[config.mk]
export PLATFORM = ihp-sg13g2
export DESIGN_NAME = rst_seq_ctrl
export DESIGN_NICKNAME = d
export VERILOG_FILES = /design/src/rtl/rst_seq_ctrl.sv
export SDC_FILE = /design/constraint.sdc
export NUM_CORES = 1
export LEC_CHECK = 0
export BUFFER_PORTS_ARGS = -buffer_cell sg13g2_buf_2
export CAP_MARGIN = 20
export CORE_MARGIN = 17
export CORE_UTILIZATION = 40
export CTS_CLUSTER_SIZE = 7
export DETAILED_ROUTE_END_ITERATION = 8
export GPL_TIMING_DRIVEN = 0
export SLEW_MARGIN = 20
export SYNTH_ARGS = -nofsm -noshare
export SYNTH_HDL_FRONTEND = slang
export SYNTH_SLANG_ARGS = --single-unit
[constraint.sdc]
create_clock -name clk -period 1.35 [get_ports clk]
set_input_delay 0.3375 -clock clk [delete_from_list [all_inputs] [get_ports clk]]
set_output_delay 0.3375 -clock clk [all_outputs]
set_load 0.05 [all_outputs]
[src/rtl/rst_seq_ctrl.sv]
// Reset sequencer: synchronizes release of rst, then releases per-stage resets in index order,
// waiting on each stage's ready with a timeout. Define RST_SEQ_ASSERT_EN for embedded assertions.
module rst_seq_ctrl #(
  parameter int unsigned NUM_STAGES  = 4,
  parameter int unsigned SYNC_STAGES = 2,
  parameter int unsigned HOLD_CYCLES = 8,
  parameter int unsigned RELEASE_GAP = 4,
  parameter int unsigned TIMEOUT     = 64
) (
  input  logic                  clk,
  input  logic                  rst,
  input  logic                  sw_rst_req,
  input  logic [NUM_STAGES-1:0] stage_ready,
  output logic [NUM_STAGES-1:0] rst_out,
  output logic                  busy,
  output logic                  seq_done,
  output logic                  timeout_err,
  output logic [(NUM_STAGES > 1 ? $clog2(NUM_STAGES) : 1)-1:0] err_stage
);

  localparam int unsigned IdxW   = (NUM_STAGES > 1) ? $clog2(NUM_STAGES) : 1;
  localparam int unsigned MaxHG  = (HOLD_CYCLES > RELEASE_GAP) ? HOLD_CYCLES : RELEASE_GAP;
  localparam int unsigned MaxCnt = (MaxHG > TIMEOUT) ? MaxHG : TIMEOUT;
  localparam int unsigned CntW   = $clog2(MaxCnt + 1);

  typedef enum logic [2:0] {StHold, StRelease, StWaitRdy, StDone, StError} state_e;

  state_e                 state;
  logic [CntW-1:0]        cnt;
  logic [IdxW-1:0]        idx;
  logic [SYNC_STAGES-1:0] sync;
  logic                   frozen;

  always_ff @(posedge clk or posedge rst) begin
    if (rst) begin
      sync <= '1;
    end else begin
      sync <= {sync[SYNC_STAGES-2:0], 1'b0};
    end
  end

  assign frozen = sync[SYNC_STAGES-1];

  // Released stages always form a contiguous low run, so releasing the next stage is a left shift.
  always_ff @(posedge clk or posedge rst) begin
    if (rst) begin
      state       <= StHold;
      cnt         <= '0;
      idx         <= '0;
      rst_out     <= '1;
      busy        <= 1'b1;
      seq_done    <= 1'b0;
      timeout_err <= 1'b0;
      err_stage   <= '0;
    end else if (!frozen) begin
      if (sw_rst_req) begin
        state       <= StHold;
        cnt         <= '0;
        idx         <= '0;
        rst_out     <= '1;
        busy        <= 1'b1;
        seq_done    <= 1'b0;
        timeout_err <= 1'b0;
      end else begin
        unique case (state)
          StHold: begin
            if (cnt == CntW'(HOLD_CYCLES - 1)) begin
              state   <= StRelease;
              cnt     <= '0;
              idx     <= '0;
              rst_out <= rst_out << 1;
            end else begin
              cnt <= cnt + 1'b1;
            end
          end
          StRelease: begin
            if (cnt == CntW'(RELEASE_GAP - 1)) begin
              state <= StWaitRdy;
              cnt   <= '0;
            end else begin
              cnt <= cnt + 1'b1;
            end
          end
          StWaitRdy: begin
            if (stage_ready[idx]) begin
              if (idx == IdxW'(NUM_STAGES - 1)) begin
                state    <= StDone;
                rst_out  <= '0;
                busy     <= 1'b0;
                seq_done <= 1'b1;
              end else begin
                state   <= StRelease;
                cnt     <= '0;
                idx     <= idx + 1'b1;
                rst_out <= rst_out << 1;
              end
            end else if (cnt == CntW'(TIMEOUT - 1)) begin
              state       <= StError;
              rst_out     <= '1;
              busy        <= 1'b0;
              timeout_err <= 1'b1;
              err_stage   <= idx;
            end else begin
              cnt <= cnt + 1'b1;
            end
          end
          StDone, StError: begin
          end
          default: state <= StHold;
        endcase
      end
    end
  end

`ifdef RST_SEQ_ASSERT_EN
  logic [NUM_STAGES-1:0] rel_mask;
  assign rel_mask = ~rst_out;

  a_order: assert property (@(posedge clk) disable iff (rst)
      ((rel_mask & (rel_mask + 1'b1)) == '0))
    else $error("rst_out release order violated: %b", rst_out);
  a_done_ready: assert property (@(posedge clk) disable iff (rst) seq_done |-> (&stage_ready))
    else $error("seq_done with stage_ready=%b", stage_ready);
  a_one_fall: assert property (@(posedge clk) disable iff (rst)
      ($countones($past(rst_out) & ~rst_out) <= 1))
    else $error("more than one rst_out bit fell in one cycle");
  a_excl: assert property (@(posedge clk) disable iff (rst) !(seq_done && timeout_err))
    else $error("seq_done and timeout_err both high");
  a_busy: assert property (@(posedge clk) disable iff (rst) busy == !(seq_done || timeout_err))
    else $error("busy inconsistent with seq_done/timeout_err");
`endif

endmodule

==> flow_metrics.tcl <==
set metrics [dict create \
    status "finished, final reports clean" \
    multi_input_area_um2 1190 \
    post-route-period-util_pct 97.2 \
    hp-class "flop to flop" \
    ys_warn_count 1 \
    core_um2 5810 \
    nFillCells 355 \
    placementRows 20 \
    seq_area_frac_synth_pct 46.9 \
    drt_first_pass_iters 5 \
    area_growth_pct 17.7 \
    vias 1216 \
    n_tap_cell 0 \
    cts_buffers 5 \
    wl_per_cell_um 23.6 \
    crit_type "flop to flop" \
    numClockSinks 23 \
    ys_types 32 \
    clock_skew_ns 0.00375 \
    synthTopCellsByCount "dfrbpq_1, o21ai_1, inv_1" \
    dpl.hpwl_um 3250 \
    required_ns 1.43 \
    peakVddDrop_v 0.00387 \
    nNetsFinal 197 \
    drv_slew 0 \
    cp_num_buf_inv 2 \
    max_slew_margin_pct 88.6 \
    slowest_stage "dfrbpq_2" \
    drt_iter0_markers 68 \
    cts_root_buffer "buf_4" \
    min_period_ns 1.31 \
    p_leak_nw 198 \
    stdcell_count 189 \
    arrival_ns 1.39 \
    setup_viol 0 \
    drt-total-wl_um 4450 \
    cp_max_fo 8 \
    via_per_inst 6.43 \
    io_pins 16 \
    cts_hold_buf 0 \
    p_total_mw 1.99 \
    diodes 0 \
    yosysMostFrequentCell "dfrbpq_1" \
    rsz0062_at_grt "yes" \
    regArea_um2 1130 \
    ys_top_cells_by_area "dfrbpq_1, o21ai_1, nand3_1" \
    p_per_area_nw_per_um2 703 \
    insertion_delay_ns 0.19 \
    drc 0 \
    syn_area_per_cell_um2 15.9 \
    netlist_area_um2 2400 \
    htreeDepth 2 \
    ys_ff_latch 23 \
    dieWidth_um 112 \
    cts_tree "done" \
    portBuffers 15 \
    path_common_cell "and4_2" \
    cpPeakStageDelay_ns 0.21 \
    drive_above_1_share_pct 22.2 \
    end_kind "flop" \
    tightest_slew_ns 0.285 \
    max_clock_freq_ghz 0.762 \
    grt_pass1_vias 1239 \
    dieArea_um2 12400 \
    grt_max_degree 9 \
    syn_nets 158 \
    dp.cells 173 \
    crit_family "simple AND/OR/NAND/NOR gates" \
    maxCapViolCount 0 \
    grt_use_total_pct 5.11 \
    grt-ovfl-total 0 \
    ant_nets 0 \
    hold_viol_final 0 \
    start_util_pct 41.4 \
    place_congestion 0.468 \
    antenna_found_initial 0 \
    clockBufferDepth 2 \
    yosys.area.top_type "dfrbpq_1" \
    synthCells 151 \
    drv_fanout 0 \
    path_cells "and3_1 -> buf_8 -> buf_16 -> and4_2 -> and2_2 -> and4_2 -> mux2_1" \
    grt_first_pass_wirelength_um 7260 \
    synth_top_area_share_pct 46.9 \
    startpoint_type "flop" \
    die_h_um 112 \
    clkTransAtPathRegs_ns 0.04 \
    synthFlopType "dfrbpq_1" \
]
==> state kept, by name (all words and copies together), names as in the netlist <==
register,count
idx,2
busy,1
err_stage,2
rst_out,4
cnt,7
timeout_err,1
sync,2
state,3
seq_done,1
==> per-layer routing <==
layer   routed length, um  global-route usage [%]  up-vias
Metal1                  -                       -      630
Metal2               2380                    12.9      547
Metal3               1920                    8.16       37
Metal4                152                       0        2
Metal5                  7                       0        -
==> path summary, 6_finish.rpt <==
check                      slack [ns]  cells after the start                from                        to
max                              0.04                      7  cnt[0]$_DFFE_PP0P_  err_stage[1]$_DFFE_PP0P_
min                              0.20                      0   sync[0]$_DFF_PP1_         sync[1]$_DFF_PP1_
max reg2reg                      0.04                      7  cnt[0]$_DFFE_PP0P_  err_stage[1]$_DFFE_PP0P_
min reg2reg                      0.20                      0   sync[0]$_DFF_PP1_         sync[1]$_DFF_PP1_
max in group asynchronous        0.50                      4                 rst    rst_out[0]$_DFFE_PP1P_
min in group asynchronous        0.54                      3                 rst   timeout_err$_DFFE_PP0P_
==> repair_timing <==
| action | CTS | global route |
|---|---|---|
| gates cloned | 0 | 0 |
| setup buffers | 5 | 6 |
| pin swaps | 1 | 1 |
| gates resized for setup | 10 | 5 |
| setup endpoints to repair | 17 | 13 |
==> cell usage in the layout (no fill, tap or decap), types with 7 or more instances in the layout <==
cell	Yosys	routed
o21ai_1	21	21
buf_2	1	19
dfrbpq_1	23	19
buf_1	1	14
inv_1	12	13
nand3_1	10	10
nor2_1	9	9
and2_1	7	7
==> kinds of logic (layout without fill, tap and decap cells) <==
| group | count (synthesis) | after routing | synth area share (%) |
|---|---|---|---|
| other cells | 1 | 1 | 0.302 |
| simple gates | 67 | 67 | 26.9 |
| flops | 23 | 23 | 46.9 |
| compound gates | 38 | 38 | 16.1 |
| xor+xnor | 1 | 1 | 0.604 |
| buf+inv | 16 | 54 | 4.60 |
| mux | 5 | 5 | 4.60 |
==> where the power goes <==
part / switching, mW / internal (mW)
clock: 0.142 / 0.139
sequential: 0.0720 / 1.09
combinational: 0.313 / 0.239
==> through the flow <==
step	hold WS [ns]	setup WS (ns)	util [%]	setup TNS, ns	cell area [um^2]
final	0.200	0.0372	48.8	0	2830
after global routing	0.209	-0.00685	48.8	-0.00966	2830
after CTS	0.203	0.0172	47.3	0	2750
after detailed placement	0.192	-0.214	44.6	-1.44	2590
after global placement	0.189	-0.204	43.8	-1.42	2540
after floorplan	0.184	-0.0108	-	-0.0217	2400
==> area by class of cell <==
cell class / count / share of cell area, %
Clock inverter: 1 / 0.192
Multi-Input combinational cell: 111 / 42.0
Tie cell: 1 / 0.256
Clock buffer: 5 / 2.56
Sequential cell: 23 / 40.1
Buffer: 3 / 1.67
Timing Repair Buffer: 33 / 11.0
Inverter: 12 / 2.31
(Power assumes the default switching activity.)
